## src/rtl/reqack_arbiter_n2one_pkg.sv

```systemverilog
// Shared constants and helpers for the N-to-1 req/ack arbiter.
package reqack_arbiter_n2one_pkg;

  localparam int SYNC_STAGES_DEF = 2;

  function automatic int clog2(input int n);
    int r;
    r = 1;
    for (int i = 1; i < 31; i++)
      if ((1 << i) < n) r = i + 1;
    return r;
  endfunction

  function automatic int cyc_idx(
    input int base,
    input int off,
    input int n
  );
    return (base + off) % n;
  endfunction

endpackage

```

## src/rtl/reqack_sync_bit.sv

```systemverilog
// Reset-to-0 flop chain synchroniser for one asynchronous bit.
module reqack_sync_bit #(
  parameter int STAGES = 2
) (
  input  logic clk,
  input  logic rst_n,
  input  logic d,
  output logic q
);

  logic [STAGES-1:0] chain;

  always_ff @(posedge clk or negedge rst_n) begin
    if (!rst_n) chain <= '0;
    else        chain <= {chain[STAGES-2:0], d};
  end

  assign q = chain[STAGES-1];

endmodule

```

## src/rtl/reqack_arbiter_n2one.sv

```systemverilog
// Round-robin N-to-1 arbiter for 4-phase req/ack channels.
// Define REQACK_ARB_SRC_ID_EN to add the cons_src source-id output.
module reqack_arbiter_n2one
  import reqack_arbiter_n2one_pkg::*;
#(
  parameter  int NCH         = 4,
  parameter  int DWIDTH      = 8,
  parameter  int SYNC_STAGES = SYNC_STAGES_DEF,
  localparam int SW          = clog2(NCH)
) (
  input  logic                  clk,
  input  logic                  rst_n,
  input  logic [NCH-1:0]        prod_req,
  output logic [NCH-1:0]        prod_ack,
  input  logic [NCH*DWIDTH-1:0] prod_dat,
  output logic                  cons_req,
  input  logic                  cons_ack,
`ifdef REQACK_ARB_SRC_ID_EN
  output logic [SW-1:0]         cons_src,
`endif
  output logic [DWIDTH-1:0]     cons_dat
);

  logic [NCH-1:0]    req_s;
  logic [NCH-1:0]    pend;
  logic [NCH-1:0]    req_i;
  logic [NCH-1:0]    req_d;
  logic [NCH-1:0]    cand;
  logic              ack_s;
  logic              ack_d;
  logic              busy;
  logic              gnt_vld;
  logic [SW-1:0]     gnt_idx;
  logic [SW-1:0]     last_grant;
  logic [DWIDTH-1:0] dat_a [NCH];

  for (genvar i = 0; i < NCH; i++) begin : g_ch
    reqack_sync_bit #(.STAGES(SYNC_STAGES)) u_sync_req (
      .clk   (clk),
      .rst_n (rst_n),
      .d     (prod_req[i]),
      .q     (req_s[i])
    );
    assign dat_a[i] = prod_dat[i*DWIDTH +: DWIDTH];
  end

  reqack_sync_bit #(.STAGES(SYNC_STAGES)) u_sync_ack (
    .clk   (clk),
    .rst_n (rst_n),
    .d     (cons_ack),
    .q     (ack_s)
  );

  // pend keeps a granted request alive until the consumer handshake ends
  assign req_i = req_s | pend;
  assign busy  = |pend;
  assign cand  = req_i & ~prod_ack & {NCH{~busy}};

  always_comb begin
    logic [SW-1:0] ci;
    ci      = '0;
    gnt_vld = 1'b0;
    gnt_idx = '0;
    for (int k = 1; k <= NCH; k++) begin
      ci = SW'(cyc_idx(int'(last_grant), k, NCH));
      if (!gnt_vld && cand[ci]) begin
        gnt_vld = 1'b1;
        gnt_idx = ci;
      end
    end
  end

  always_ff @(posedge clk or negedge rst_n) begin
    if (!rst_n) begin
      prod_ack   <= '0;
      cons_req   <= 1'b0;
      cons_dat   <= '0;
      pend       <= '0;
      req_d      <= '0;
      ack_d      <= 1'b0;
      last_grant <= SW'(NCH-1);
`ifdef REQACK_ARB_SRC_ID_EN
      cons_src   <= '0;
`endif
    end else begin
      req_d <= req_i;
      ack_d <= ack_s;
      if (cons_req && ack_s) cons_req <= 1'b0;
      if (ack_d && !ack_s)   pend     <= '0;
      for (int i = 0; i < NCH; i++)
        if (req_d[i] && !req_i[i]) prod_ack[i] <= 1'b0;
      if (gnt_vld) begin
        cons_req          <= 1'b1;
        cons_dat          <= dat_a[gnt_idx];
        prod_ack[gnt_idx] <= 1'b1;
        pend[gnt_idx]     <= 1'b1;
        last_grant        <= gnt_idx;
`ifdef REQACK_ARB_SRC_ID_EN
        cons_src          <= gnt_idx;
`endif
      end
    end
  end

endmodule
```

## config.mk

```make
export PLATFORM = ihp-sg13g2
export DESIGN_NAME = reqack_arbiter_n2one
export DESIGN_NICKNAME = d
export VERILOG_FILES = /design/src/rtl/reqack_arbiter_n2one_pkg.sv /design/src/rtl/reqack_sync_bit.sv /design/src/rtl/reqack_arbiter_n2one.sv
export SDC_FILE = /design/constraint.sdc
export NUM_CORES = 1
export LEC_CHECK = 0
export BUFFER_PORTS_ARGS = -buffer_cell sg13g2_buf_4
export CORE_AREA = 18 18 96 107
export DETAILED_ROUTE_END_ITERATION = 16
export DIE_AREA = 0 0 114 125
export PLACE_DENSITY = 0.75
export SETUP_SLACK_MARGIN = 0.05
export SYNTH_ARGS = -nofsm -noshare
export SYNTH_HDL_FRONTEND = slang
export SYNTH_SLANG_ARGS = --single-unit
```

## constraint.sdc

```tcl
create_clock -name clk -period 1.1 [get_ports clk]
set_input_delay 0.11 -clock clk [delete_from_list [all_inputs] [get_ports clk]]
set_output_delay 0.11 -clock clk [all_outputs]
set_load 0.005 [all_outputs]
```

## ihp-sg13g2_excerpts/config.mk

```make
# Excerpt of ihp-sg13g2/config.mk
# The design's config.mk overrides what is set with ?=.
export DONT_USE_CELLS += \
sg13g2_lgcp_1 \
sg13g2_sighold \
sg13g2_slgcp_1 \
sg13g2_dfrbp_2
export IO_PLACER_V ?= Metal2
export IO_PLACER_H ?= Metal3
export MIN_ROUTING_LAYER    ?= Metal2
export MAX_ROUTING_LAYER    ?= Metal5
```

## ihp-sg13g2_excerpts/tech.lef

```lef
# Excerpt of ihp-sg13g2/lef/sg13g2_tech.lef
LAYER Metal1
  TYPE ROUTING ;
  DIRECTION HORIZONTAL ;
  PITCH 0.42 ;
  WIDTH 0.16 ;
END Metal1
LAYER Metal2
  TYPE ROUTING ;
  DIRECTION VERTICAL ;
  PITCH 0.48 ;
  WIDTH 0.20 ;
END Metal2
LAYER Metal3
  TYPE ROUTING ;
  DIRECTION HORIZONTAL ;
  PITCH 0.42 ;
  WIDTH 0.20 ;
END Metal3
LAYER Metal4
  TYPE ROUTING ;
  DIRECTION VERTICAL ;
  PITCH 0.48 ;
  WIDTH 0.20 ;
END Metal4
LAYER Metal5
  TYPE ROUTING ;
  DIRECTION HORIZONTAL ;
  PITCH 0.42 ;
  WIDTH 0.20 ;
END Metal5
# Excerpt of ihp-sg13g2/lef/sg13g2_stdcell.lef
SITE CoreSite
  CLASS CORE ;
  SIZE 0.48 BY 3.78 ;
END CoreSite
```

## ihp-sg13g2_excerpts/setRC.tcl

```tcl
# Excerpt of ihp-sg13g2/setRC.tcl
# kohm/um and pF/um, for estimates until the routed wires are extracted.
set_layer_rc -layer Metal2 -resistance 2.53519E-03 -capacitance 1.69121E-04
set_layer_rc -layer Metal3 -resistance 1.54329E-03 -capacitance 1.82832E-04
set_layer_rc -layer Metal4 -resistance 6.31424E-04 -capacitance 1.66454E-04
set_layer_rc -layer Metal5 -resistance 6.84051E-04 -capacitance 8.57431E-05
set_wire_rc -signal -resistance 2.07259E-03 -capacitance 1.73072E-04
set_wire_rc -clock -resistance 2.48603E-03 -capacitance 1.44812E-04
```

## ihp-sg13g2_excerpts/cells.lib

```liberty
/* Parts of the Liberty data used for synthesis and timing (excerpt, values as in the source). It
   holds, for a selection of cell families, the type with the most total area after synthesis of run
   1. It also covers part of the worst setup path after layout of run 1. Delay tables are given for
   some arcs of that path. Of an arc's conditions, only those that set its delay on the path are
   kept. Everything else is left out. */
/* ihp-sg13g2/lib/sg13g2_stdcell_typ_1p20V_25C.lib */
library (sg13g2_stdcell_typ_1p20V_25C) {
  delay_model : table_lookup;
  capacitive_load_unit (1,pf);
  leakage_power_unit : "1pW";
  time_unit : "1ns";
  voltage_unit : "1V";
  nom_temperature : 25;
  nom_voltage : 1.2;
  operating_conditions (sg13g2_stdcell_typ_1p20V_25C) {
    process : 1;
    temperature : 25;
    voltage : 1.2;
  }
  lu_table_template (TIMING_DELAY_7x7ds1) {
    variable_1 : input_net_transition;
    variable_2 : total_output_net_capacitance;
  }
  cell (sg13g2_a22oi_1) {
    area : 10.8486;
    cell_leakage_power : 138.865;
    pin (Y) {
      direction : "output";
      function : "!((A1*A2)+(B1*B2))";
      timing () {
        related_pin : "B2";
        timing_sense : negative_unate;
        timing_type : combinational;
        when : "(A1 * !A2)";
        cell_rise (TIMING_DELAY_7x7ds1) {
          index_1 ("0.0186, 0.0966, 0.174, 0.3294, 0.6408, 1.263, 2.5074");
          index_2 ("0.001, 0.0234, 0.039, 0.0648, 0.108, 0.18, 0.3");
          values ( \
            "0.0488768, 0.181292, 0.271338, 0.41983, 0.66821, 1.08206, 1.77091", \
            "0.0767183, 0.216653, 0.307048, 0.455959, 0.704842, 1.11851, 1.80894", \
            "0.0944001, 0.250369, 0.341671, 0.49049, 0.739276, 1.15394, 1.84245", \
            "0.118289, 0.310258, 0.410019, 0.563008, 0.81227, 1.22599, 1.91567", \
            "0.150558, 0.4019, 0.523683, 0.69707, 0.958837, 1.37604, 2.06512", \
            "0.191179, 0.527392, 0.684325, 0.902302, 1.20882, 1.66016, 2.35871", \
            "0.240286, 0.68933, 0.902984, 1.18863, 1.58235, 2.12844, 2.91052" \
          );
        }
      }
    }
    pin (A1) {
      direction : "input";
      capacitance : 0.00310361;
    }
    pin (A2) {
      direction : "input";
      capacitance : 0.00309569;
    }
    pin (B1) {
      direction : "input";
      capacitance : 0.00303787;
    }
    pin (B2) {
      direction : "input";
      capacitance : 0.00301539;
    }
  }
  cell (sg13g2_dfrbpq_1) {
    area : 48.9888;
    cell_leakage_power : 510.516;
    pin (Q) {
      direction : "output";
      function : "IQ";
    }
    pin (CLK) {
      direction : "input";
      capacitance : 0.00276968;
    }
    pin (D) {
      direction : "input";
      capacitance : 0.00141962;
    }
    pin (RESET_B) {
      direction : "input";
      capacitance : 0.00508666;
    }
    ff (IQ,IQN) {
      clear : "RESET_B'";
      clocked_on : "CLK";
      next_state : "D";
    }
  }
  cell (sg13g2_inv_1) {
    area : 5.4432;
    cell_leakage_power : 63.0032;
    pin (Y) {
      direction : "output";
      function : "!(A)";
    }
    pin (A) {
      direction : "input";
      capacitance : 0.00286745;
    }
  }
  cell (sg13g2_nor4_2) {
    area : 21.7728;
    pin (Y) {
      direction : "output";
      function : "!(A+B+C+D)";
      timing () {
        related_pin : "A";
        timing_sense : negative_unate;
        timing_type : combinational;
        cell_rise (TIMING_DELAY_7x7ds1) {
          index_1 ("0.0186, 0.0966, 0.174, 0.3294, 0.6408, 1.263, 2.5074");
          index_2 ("0.001, 0.0468, 0.078, 0.1296, 0.216, 0.36, 0.6");
          values ( \
            "0.111204, 0.386114, 0.570494, 0.875226, 1.38517, 2.23498, 3.65122", \
            "0.13666, 0.41212, 0.597162, 0.9026, 1.41326, 2.26325, 3.67965", \
            "0.153314, 0.431654, 0.616906, 0.92241, 1.43355, 2.28362, 3.69974", \
            "0.175937, 0.465974, 0.651832, 0.95763, 1.47227, 2.31937, 3.73643", \
            "0.202236, 0.523651, 0.715443, 1.02435, 1.53574, 2.3867, 3.80406", \
            "0.226634, 0.61119, 0.819002, 1.14323, 1.66535, 2.51877, 3.93516", \
            "0.251214, 0.738489, 0.981652, 1.3404, 1.89618, 2.77534, 4.20275" \
          );
        }
      }
    }
    pin (A) {
      direction : "input";
      capacitance : 0.00575888;
    }
    pin (B) {
      direction : "input";
      capacitance : 0.00571716;
    }
    pin (C) {
      direction : "input";
      capacitance : 0.00567206;
    }
    pin (D) {
      direction : "input";
      capacitance : 0.00553397;
    }
  }
  cell (sg13g2_o21ai_1) {
    area : 9.072;
    cell_leakage_power : 126.64;
    pin (Y) {
      direction : "output";
      function : "!((A1+A2)*B1)";
    }
    pin (A1) {
      direction : "input";
      capacitance : 0.00337155;
    }
    pin (A2) {
      direction : "input";
      capacitance : 0.0033406;
    }
    pin (B1) {
      direction : "input";
      capacitance : 0.00320963;
    }
  }
}
```

# After elaboration in Yosys (flattened, before gate mapping)
# Index checks and enable logic that the tools add are counted.
op_classes:
  n_mux: 30
  reduce_logical: 20
  add_sub_neg: 4
  bitwise: 8
  n_lt_le_gt_ge: 7
op_table:
  columns: ["cell", "n"]
  rows:
  - ["$bmux W8 S2", 1]
  - ["$mux W8", 2]
  - ["$lt A2 B3 Y1 const B", 5]
  - ["$mux W1", 15]
  - ["$mux W4", 3]
  - ["$or A4 B4 Y4", 3]
  - ["$logic_and A1 B1 Y1", 10]
  - ["$and A4 B4 Y4", 2]
  - ["$bmux W1 S2", 4]
  - ["$logic_not A1 Y1", 8]
  - ["$mux W2", 4]
  - ["$add A2 B1 Y2 const B", 2]
  - ["$add A2 B2 Y2 const B", 2]
  - ["$not A4 Y4", 1]
  - ["$reduce_or A4 Y1", 1]
  - ["$ge A3 B3 Y1 const B", 1]
  - ["$not A2 Y3", 1]
  - ["$demux W1 S2", 1]
  - ["$ge A2 B1 Y1 const B", 1]
  - ["$reduce_bool A2 Y1", 1]
  - ["$not A1 Y1", 1]
totals:
  output_inout_bits: 13
  input_bits: 39
  ff_bits: 34
  elab_cells: 81

# Logic depth before layout (Yosys ltp)
# Gate-level depths: netlist of run 1.
logic_depth:
  depth_word: 21
  ltp_mapped: 8
  ltp_nobuf: 6

# Hierarchy
# From an unflattened synthesis of run 1, not the netlist that was laid out.
unflattened:
  hier_cells: 142
  hier_area_um2: 2735.5
modules_own_cells:
  columns: ["mod", "cells_per_inst", "area_each_um2", "instances", "seq_area_each_um2"]
  rows:
  - ["reqack_arbiter_n2one", 132, 2245.6, 1, 1175.7]
  - ["reqack_sync_bit", 2, 98.0, 5, 98.0]

# Worst setup path before layout of run 1
# No wires, ideal clock.
synth_timing:
  path_type: "flip-flop to flip-flop"
  startpoint: "reg prod_ack[1]"
  endpoint: "reg cons_dat[0]"
  synth_period_minus_slack_ns: 1.114
  required_time_ns: 0.972
  stages_incl_launch_ff: 7
  setup_time_ns: 0.128
  arrival_ns: 0.986
  setup_slack_ns: -0.014
  path_buffers: 0
  cell_sequence: "dfrbpq_1 > nand2b_2 > nor4_2 > nand2_2 > nor3_2 > a221oi_1 > a22oi_1"
synth_between:
  elab_chain_len: 19
  word_cells_on_any_way: 29
  cone_classes: "mux: 19; bitwise: 4; reduce/logical: 6"
synth_lines:
  columns: ["element", "line", "rtl"]
  rows:
  - ["start: declaration", "reqack_arbiter_n2one.sv:14", "output logic [NCH-1:0] prod_ack,"]
  - ["start signal: assignment", "reqack_arbiter_n2one.sv:75", "prod_ack <= '0;"]
  - ["start signal: indexed assignment", "reqack_arbiter_n2one.sv:91", "if (req_d[i] && !req_i[i]) prod_ack[i] <= 1'b0;"]
  - ["start signal: indexed assignment", "reqack_arbiter_n2one.sv:95", "prod_ack[gnt_idx] <= 1'b1;"]
  - ["$not A4 Y4 *", "reqack_arbiter_n2one.sv:57", "assign cand = req_i & ~prod_ack & {NCH{~busy}};"]
  - ["$and A4 B4 Y4 * (2 in series)", "reqack_arbiter_n2one.sv:57", null]
  - ["$bmux W1 S2", "reqack_arbiter_n2one.sv:66", "if (!gnt_vld && cand[ci]) begin"]
  - ["$mux W1 (implied by the code)", "reqack_arbiter_n2one.sv:66", null]
  - ["$mux W1", "reqack_arbiter_n2one.sv:66", null]
  - ["$logic_not A1 Y1", "reqack_arbiter_n2one.sv:66", null]
  - ["$logic_and A1 B1 Y1", "reqack_arbiter_n2one.sv:66", null]
  - ["$mux W1", "reqack_arbiter_n2one.sv:66", null]
  - ["$logic_not A1 Y1", "reqack_arbiter_n2one.sv:66", null]
  - ["$logic_and A1 B1 Y1", "reqack_arbiter_n2one.sv:66", null]
  - ["$mux W1", "reqack_arbiter_n2one.sv:66", null]
  - ["$logic_not A1 Y1", "reqack_arbiter_n2one.sv:66", null]
  - ["$logic_and A1 B1 Y1", "reqack_arbiter_n2one.sv:66", null]
  - ["$mux W2", "reqack_arbiter_n2one.sv:66", null]
  - ["$not A2 Y3 (implied by the code)", "reqack_arbiter_n2one.sv:94", "cons_dat <= dat_a[gnt_idx];"]
  - ["$bmux W8 S2", "reqack_arbiter_n2one.sv:94", null]
  - ["$mux W8 (implied by the code) (2 in series)", "reqack_arbiter_n2one.sv:94", null]
  - ["end signal: assignment", "reqack_arbiter_n2one.sv:94", null]
  - ["end: declaration", "reqack_arbiter_n2one.sv:21", "output logic [DWIDTH-1:0] cons_dat"]
# Every way passes the cells marked *; elsewhere a longest branch is shown, timed or not. The select of a mux whose other input is x is not followed.
# A chain may end at the register's enable or synchronous reset.

# Worst setup path after layout of run 1
layout_timing:
  startpoint: "reg pend[3]"
  endpoint: "reg cons_dat[5]"
layout_between:
  elab_chain_len: 19
  word_cells_on_any_way: 31
  cone_classes: "mux: 19; bitwise: 5; reduce/logical: 7"
layout_lines:
  columns: ["element", "line", "rtl"]
  rows:
  - ["start: declaration", "reqack_arbiter_n2one.sv:25", "logic [NCH-1:0] pend;"]
  - ["start signal: assignment", "reqack_arbiter_n2one.sv:78", "pend <= '0;"]
  - ["start signal: assignment", "reqack_arbiter_n2one.sv:89", "if (ack_d && !ack_s) pend <= '0;"]
  - ["start signal: indexed assignment", "reqack_arbiter_n2one.sv:96", "pend[gnt_idx] <= 1'b1;"]
  - ["$or A4 B4 Y4 or $reduce_or A4 Y1 (tied branches)", "reqack_arbiter_n2one.sv:55, reqack_arbiter_n2one.sv:56", null]
  - ["$and A4 B4 Y4 or $not A1 Y1 (tied branches)", "reqack_arbiter_n2one.sv:57", null]
  - ["$and A4 B4 Y4 *", "reqack_arbiter_n2one.sv:57", null]
  - ["$bmux W1 S2", "reqack_arbiter_n2one.sv:66", null]
  - ["$mux W1 (implied by the code)", "reqack_arbiter_n2one.sv:66", null]
  - ["$mux W1", "reqack_arbiter_n2one.sv:66", null]
  - ["$logic_not A1 Y1", "reqack_arbiter_n2one.sv:66", null]
  - ["$logic_and A1 B1 Y1", "reqack_arbiter_n2one.sv:66", null]
  - ["[2 not listed]", null, null]
  - ["$logic_and A1 B1 Y1", "reqack_arbiter_n2one.sv:66", null]
  - ["$mux W1", "reqack_arbiter_n2one.sv:66", null]
  - ["$logic_not A1 Y1", "reqack_arbiter_n2one.sv:66", null]
  - ["$logic_and A1 B1 Y1", "reqack_arbiter_n2one.sv:66", null]
  - ["$mux W2", "reqack_arbiter_n2one.sv:66", null]
  - ["$not A2 Y3 (implied by the code)", "reqack_arbiter_n2one.sv:94", null]
  - ["$bmux W8 S2", "reqack_arbiter_n2one.sv:94", null]
  - ["$mux W8 (implied by the code) (2 in series)", "reqack_arbiter_n2one.sv:94", null]
# Marked as above.

# Cells and area after synthesis of run 1, for the excerpt's cell types
synth_cells_by_type:
  columns: ["cell", "n", "area_um2"]
  rows:
  - ["dfrbpq_1", 34, 1665.6]
  - ["o21ai_1", 21, 190.5]
  - ["a22oi_1", 17, 184.4]
  - ["inv_1", 17, 92.5]
  - ["nor4_2", 2, 43.5]
  - ["types not in the excerpt (16)", 76, 738.5]
  - ["total", 167, 2915.1]

# Slew, load and delay along the final worst setup path of run 1
# Extracted parasitics: loads include the wires, and delays are computed at the effective capacitance, not at the whole load.
layout_launch:
  path_type: "flip-flop to flip-flop"
  launch_clk_at_ns: 0.2190
layout_arcs:
  columns: ["cell", "arc", "edges", "wire_delay_in_ns", "in_slew_ns", "load_pF", "cell_delay_ns"]
  rows:
  - ["dfrbpq_2", "CLK -> Q", "rise -> fall", 0.0000, 0.0379, 0.0169, 0.1975]
  - ["or2_1", "A -> X", "fall -> fall", 0.0002, 0.0387, 0.0077, 0.1198]
  - ["nor4_2", "A -> Y", "fall -> rise", 0.0001, 0.0404, 0.0132, 0.1915]
  - ["nand2_2", "A -> Y", "rise -> fall", 0.0001, 0.1694, 0.0060, 0.0754]
  - ["nor3_2", "C -> Y", "fall -> rise", 0.0000, 0.0544, 0.0137, 0.1153]
  - ["buf_8", "A -> X", "rise -> rise", 0.0002, 0.1208, 0.0361, 0.1152]
  - ["a221oi_1", "A2 -> Y", "rise -> fall", 0.0001, 0.0347, 0.0075, 0.0916]
  - ["a22oi_1", "B2 -> Y", "fall -> rise", 0.0001, 0.0981, 0.0034, 0.0921]
layout_capture:
  arrival_ns: 1.2183
  required_time_ns: 1.1977
  setup_slack_ns: -0.0205

==> metrics.txt, run 1 <==
status=finished, violations left; failing checks=negative setup slack; TritonCTS clock tree=done; WL Metal3=2550 um; layout cell share with drive strength beyond 1=29.4%; Routed WL=6640 um; synth-to-layout area growth=44.6%; core area=6760 um2; FMAX=892 MHz; DRT Pass-1 Iters=5; # Taps=0; total congestion overflow=0; Avg Cell Area, Syn=17.5 um2; Final Skew=0.00699 ns; Clock Root Buffer=buf_4; Metal2 WL=3720 um; H-Tree Depth=3; utilization after layout=62.3%; Synth Register Bits=34; pwr/cell area=1090 nW/um2; IO Pins=52; worst slew pin tran=0.239 ns; antenna-violating nets left=0; Port Buffers=51; part of the power in combinational logic=36.1%; Cell Area, Placed=3910 um2; synth unique cells=21; CP Data Arrival Time=1.22 ns; Tcrit/Tclk final=102%; n_diodes=0; Placer Congestion=0.459; P_sw=1.27 mW; Initial DRC Count=130; Sw Ratio=27.6%; DP Wirelength=5270 um; first-pass GRT wire length=10300 um; DR vias/cell=5.98; peak supply drop=9.35 mV; GRT Overall Usage=6.75%; RSZ-0062 raised after global routing=yes; Seq/Total Area, Yosys=57.1%; worst rel slew slack=90.5%; syn nets=206; Final Max Slew Viols=0; multi-input gate area in the final layout=1120 um2; Metal4 wire len=361 um; largest net degree at the start of global routing=9; count of final setup violators=4; part of the power in registers=50.4%; Starting Density=43.1%; die area=14300 um2; final instance area=4210 um2; CTS max path bufs=2; Hold WC Path Type=in2async; row count=23; pins over their fanout limit=0; crit path max fanout=8; Final Hold Viols=0; Yosys Warn Count=1; chip height=125 um; MaxCap Viol Count=0; FF+latch area=1670 um2; Routed WL per cell=24.4 um; crit end category=flip-flop; detailed-route via count=1627; Setup WS pre-CTS=-0.0396 ns; vias in the first global route=1611; clk sinks=34; Post-Syn Instances=167; clock power share=13.4%; Clock Latency Late Sink=0.22 ns; worst setup margin=-0.0205 ns; Crit Path Category=reg2reg; CTS buffer count=9; number of remaining DRC errors=0; fillers=346; leakage power=192 nW; Nets=307; Die Width=114 um; cell area after synthesis=2920 um2; post-route minimum period=1.12 ns; Worst-path clk slew=0.04 ns; startpoint type of the worst setup path=flip-flop; Worst Path Required=1.20 ns; initial antenna violation count=0; Internal=3.34 mW
worst max-delay path, cell delays in order, from the launching register on:
cell and delay, ns:
dfrbpq_2 0.20, or2_1 0.12, nor4_2 0.19, nand2_2 0.08, nor3_2 0.12, buf_8 0.12
a221oi_1 0.09, a22oi_1 0.09
power by group through the flow:
stage,logic [mW],clock network [mW],registers (mW)
after floorplan,0.832,0,2.31
after global placement,1.56,0,2.32
after detailed placement,1.59,0,2.34
after CTS,1.65,0.638,2.32
after global routing,1.85,0.695,2.36
final,1.67,0.620,2.33
Yosys cell counts (all sizes together):
cell,instances,area [um2]
or2,5,45.4
nor2,11,79.8
nor4,2,43.5
a22oi,17,184
and3,1,12.7
a21o,6,76.2
buf,9,65.3
nor3,3,34.5
dfrbpq,34,1670
a221oi,11,160
nand2b,9,87.1
nand2,9,68.9
nor2b,4,36.3
o21ai,21,191
nand3,3,27.2
a21oi,4,36.3
inv,17,92.5
and2,1,9.07
logic make-up (layout without fill, tap and decap cells):
group           Yosys count  count (layout)  synth area share [%]
compound gates           59              59                  22.2
simple gates             48              48                  15.2
flops                    34              34                  57.1
buf+inv                  26             131                  5.42
state kept, by name, indices dropped and copies added, names as in the netlist:
register	count
ack_d	1
cons_dat	8
cons_req	1
g_ch.u_sync_req.chain	8
last_grant	2
pend	4
prod_ack	4
req_d	4
u_sync_ack.chain	2
metrics by stage:
step / total power [mW] / instances / TNS (ns) / hold slack [ns]
finish: 4.62 / 272 / -0.0246 / 0.0863
detailed placement: 3.93 / 248 / -0.231 / 0.184
floorplan: 3.14 / 167 / -0.0933 / 0.142
global route: 4.91 / 272 / -0.810 / 0.0663
CTS: 4.61 / 272 / -0.0615 / 0.0739
global placement: 3.88 / 248 / -0.00354 / 0.184
per-layer routing:
layer	vias to the layer above	track usage (%)	part of all wire, %
Metal1	830	-	-
Metal2	721	19.3	56
Metal3	74	8.74	38
Metal4	2	0	5.4
Metal5	-	0	0.090
path summary, 6_finish.rpt:
check	from	cells past startpoint	slack [ns]	to
worst max-delay path	pend[3]$_DFF_PN0_	7	-0.02	cons_dat[5]$_DFFE_PN0P_
worst min-delay path	rst_n	1	0.09	prod_ack[2]$_DFF_PN0_
worst max register to register	pend[3]$_DFF_PN0_	7	-0.02	cons_dat[5]$_DFFE_PN0P_
worst min register to register	g_ch[0].u_sync_req.chain[0]$_DFF_PN0_	0	0.19	g_ch[0].u_sync_req.chain[1]$_DFF_PN0_
max in group asynchronous	rst_n	2	0.72	cons_dat[1]$_DFFE_PN0P_
min in group clk	prod_dat[30]	3	0.09	cons_dat[6]$_DFFE_PN0P_
timing repair:
item / in CTS / in global routing
setup buffers: 4 / 3
setup endpoints to repair: 11 / 19
pin swaps: 16 / 18
resized for setup: 5 / 4
cloned: 0 / 0
endpoints found under the hold margin: 5 / 0
hold buffers: 5 / 0
cells in the final DEF (no fill, tap or decap):
| cell type | netlist | layout |
|---|---|---|
| nor2b_1 | 4 | 3 |
| nor2_2 | 0 | 1 |
| and3_1 | 1 | 1 |
| nand3_1 | 3 | 3 |
| buf_2 | 0 | 4 |
| nor3_1 | 2 | 1 |
| a21oi_1 | 4 | 3 |
| a221oi_1 | 11 | 11 |
| inv_1 | 17 | 23 |
| nor2b_2 | 0 | 1 |
| nand2b_1 | 8 | 8 |
| a21o_1 | 6 | 6 |
| dfrbpq_2 | 0 | 3 |
| and2_1 | 1 | 1 |
| a22oi_1 | 17 | 17 |
| nand2_1 | 8 | 7 |
| dlygate4sd3_1 | 0 | 5 |
| dfrbpq_1 | 34 | 31 |
| nor3_2 | 1 | 2 |
| nand2b_2 | 1 | 1 |
| buf_4 | 0 | 62 |
| o21ai_1 | 21 | 21 |
| buf_1 | 9 | 36 |
| nor2_1 | 11 | 10 |
| or2_1 | 5 | 5 |
| nand2_2 | 1 | 2 |
| a21oi_2 | 0 | 1 |
| nor4_2 | 2 | 2 |
| buf_8 | 0 | 1 |
area by class of cell:
| class | instances | share of cell area [%] |
|---|---|---|
| sequential | 34 | 39.6 |
| timing repair buffer | 99 | 27.8 |
| multi-input combinational | 107 | 26.5 |
| clock buffer | 9 | 3.10 |
| inverter | 17 | 2.20 |
| clock inverter | 6 | 0.775 |
Note: power is estimated with default switching activity, not from simulation.
==> run 2: changes to the inputs <==
--- a/config.mk
+++ b/config.mk
@@ -11,6 +11,7 @@
 export DIE_AREA = 0 0 114 125
 export PLACE_DENSITY = 0.75
 export SETUP_SLACK_MARGIN = 0.05
+export SKIP_LAST_GASP = 1
 export SYNTH_ARGS = -nofsm -noshare
 export SYNTH_HDL_FRONTEND = slang
 export SYNTH_SLANG_ARGS = --single-unit
==> run 2 against run 1 <==
The run still ends with negative setup slack unresolved. Clock power about the same. Setup slack improved by 0.0025 ns. Sequential share of layout area did not move. Critical endpoint unchanged. Largest cell class unchanged. Highest routed layer is now Metal4.
==> metrics.txt, run 2 (synthesis gave the netlist of run 1 again) <==
Starting Density=43.1% (unchanged); Clock Root Buffer=buf_4 (unchanged); failing checks=negative setup slack (unchanged); layout cell share with drive strength beyond 1=29.4% (unchanged); worst rel slew slack=90.5% (about the same); CP Data Arrival Time=1.22 ns (about the same); pins over their fanout limit=0 (unchanged); RSZ-0062 raised after global routing=yes (unchanged); count of final setup violators=2 (was 4); H-Tree Depth=3 (unchanged); chip height=125 um (unchanged); Nets=307 (unchanged); FMAX=894 MHz (was 892 MHz); Crit Path Category=reg2reg (unchanged); DP Wirelength=5270 um (unchanged); status=finished, violations left (unchanged); startpoint type of the worst setup path=flip-flop (unchanged); final instance area=4210 um2 (unchanged); synth-to-layout area growth=44.6% (unchanged); DRT Pass-1 Iters=5 (unchanged); WL Metal3=2580 um (was 2550 um); Placed Instances=248 (unchanged); clk sinks=34 (unchanged); post-route minimum period=1.12 ns (about the same); Min Hold Slack=0.0873 ns (was 0.0863 ns); Port Buffers=51 (unchanged); WP buf/inv=1 (unchanged); CTS buffer count=9 (unchanged); Final Non-Filler Cells=272 (unchanged); detailed-route via count=1625 (was 1627); leakage power=192 nW (about the same); fillers=346 (unchanged); Worst Path Required=1.20 ns (about the same); Worst-path clk slew=0.04 ns (about the same); max incr delay on CP=0.20 ns (about the same); crit end category=flip-flop (unchanged); Final Max Slew Viols=0 (unchanged); IO Pins=52 (unchanged); most frequent cells in the layout=buf_4, buf_1, dfrbpq_1, inv_1, o21ai_1 (unchanged); CP Cell Sequence=or2_1, nor4_2, nand2_2, nor3_2, buf_8, a221oi_1, a22oi_1 (unchanged); total congestion overflow=0 (unchanged); Metal2 WL=3770 um (was 3720 um); vias in the first global route=1610 (was 1611); slowest CP cell=dfrbpq_2 (unchanged); Final Hold Viols=0 (unchanged); worst setup margin=-0.0180 ns (was -0.0205 ns); Cell Area, Placed=3910 um2 (unchanged); first-pass GRT wire length=10300 um (about the same); Final Skew=0.00730 ns (was 0.00699 ns); number of remaining DRC errors=0 (unchanged); # Taps=0 (unchanged); Overall Power=4.62 mW (about the same); pwr/cell area=1100 nW/um2 (was 1090 nW/um2); setup_tns=-0.0188 ns (was -0.0246 ns); n_diodes=0 (unchanged); peak supply drop=9.36 mV (was 9.35 mV); DR vias/cell=5.97 (was 5.98); largest delay contributor family on the critical path=simple AND/OR/NAND/NOR gates (unchanged); TritonCTS clock tree=done (unchanged); Routed WL per cell=24.5 um (was 24.4 um); worst slew pin tran=0.239 ns (about the same); Placer Congestion=0.459 (unchanged); largest net degree at the start of global routing=9 (unchanged); Routed WL=6660 um (was 6640 um); commonest non-fill, non-tap cell in the layout=buf_4 (unchanged); row count=23 (unchanged); Hold WC Path Type=in2async (unchanged); Clock Latency Late Sink=0.22 ns (about the same); CTS max path bufs=2 (unchanged); Regs by FF count=cons_dat x8, g_ch.u_sync_req.chain x8 (unchanged); initial antenna violation count=0 (unchanged); GRT Overall Usage=6.74% (was 6.75%); die area=14300 um2 (unchanged); Tcrit/Tclk final=102% (about the same); antenna-violating nets left=0 (unchanged); Die Width=114 um (unchanged); Initial DRC Count=148 (was 130); core area=6760 um2 (unchanged); MaxCap Viol Count=0 (unchanged); crit path max fanout=8 (unchanged); Metal4 wire len=313 um (was 361 um)
[run 2: routing by layer]
| layer | track usage (%) | part of all wire [%] | vias up |
|---|---|---|---|
| Metal1 | - | - | 830 |
| Metal2 | 19.3 | 57 | 734 |
| Metal3 | 8.71 | 39 | 61 |
| Metal4 | 0 | 4.7 | 0 |
| Metal5 | 0 | 0 | - |
[run 2: metrics by stage]
stage	setup WS (ns)	utilization (%)
global placement	-0.00354	57.8
finish	-0.0180	62.3
global route	-0.0946	62.3
floorplan	-0.0133	-
CTS	-0.0232	62.1
detailed placement	-0.0396	57.8
[run 2: where the power goes]
group          switching, mW  internal (mW)
clock                  0.306          0.316
sequential             0.140           2.19
combinational          0.834          0.838
total                   1.28           3.34
[run 2: repair_timing]
| item | CTS | global route |
|---|---|---|
| pin swaps | 15 | 18 |
| hold endpoints to repair | 5 | 0 |
| hold buffers | 5 | 0 |
| resized for setup | 5 | 4 |
| setup buffers | 4 | 3 |
| setup endpoints to repair | 11 | 19 |
[run 2: final cells by class]
| class | instances | area (um2) | share of cell area, % |
|---|---|---|---|
| Clock buffer | 9 | 131 | 3.10 |
| Clock inverter | 6 | 32.7 | 0.775 |
| Inverter | 17 | 92.5 | 2.20 |
| Multi-Input combinational cell | 107 | 1120 | 26.5 |
| Sequential cell | 34 | 1670 | 39.6 |
| Timing Repair Buffer | 99 | 1170 | 27.8 |
[run 2: worst paths after layout]
kind	from	to	slack, ns	depth (start not counted)
setup / recovery	pend[3]$_DFF_PN0_	cons_dat[5]$_DFFE_PN0P_	-0.02	7
hold / removal	rst_n	prod_ack[2]$_DFF_PN0_	0.09	1
setup reg to reg	pend[3]$_DFF_PN0_	cons_dat[5]$_DFFE_PN0P_	-0.02	7
hold reg to reg	g_ch[0].u_sync_req.chain[0]$_DFF_PN0_	g_ch[0].u_sync_req.chain[1]$_DFF_PN0_	0.19	0
max in group asynchronous	rst_n	cons_dat[7]$_DFFE_PN0P_	0.72	2
min in group clk	prod_dat[30]	cons_dat[6]$_DFFE_PN0P_	0.09	3
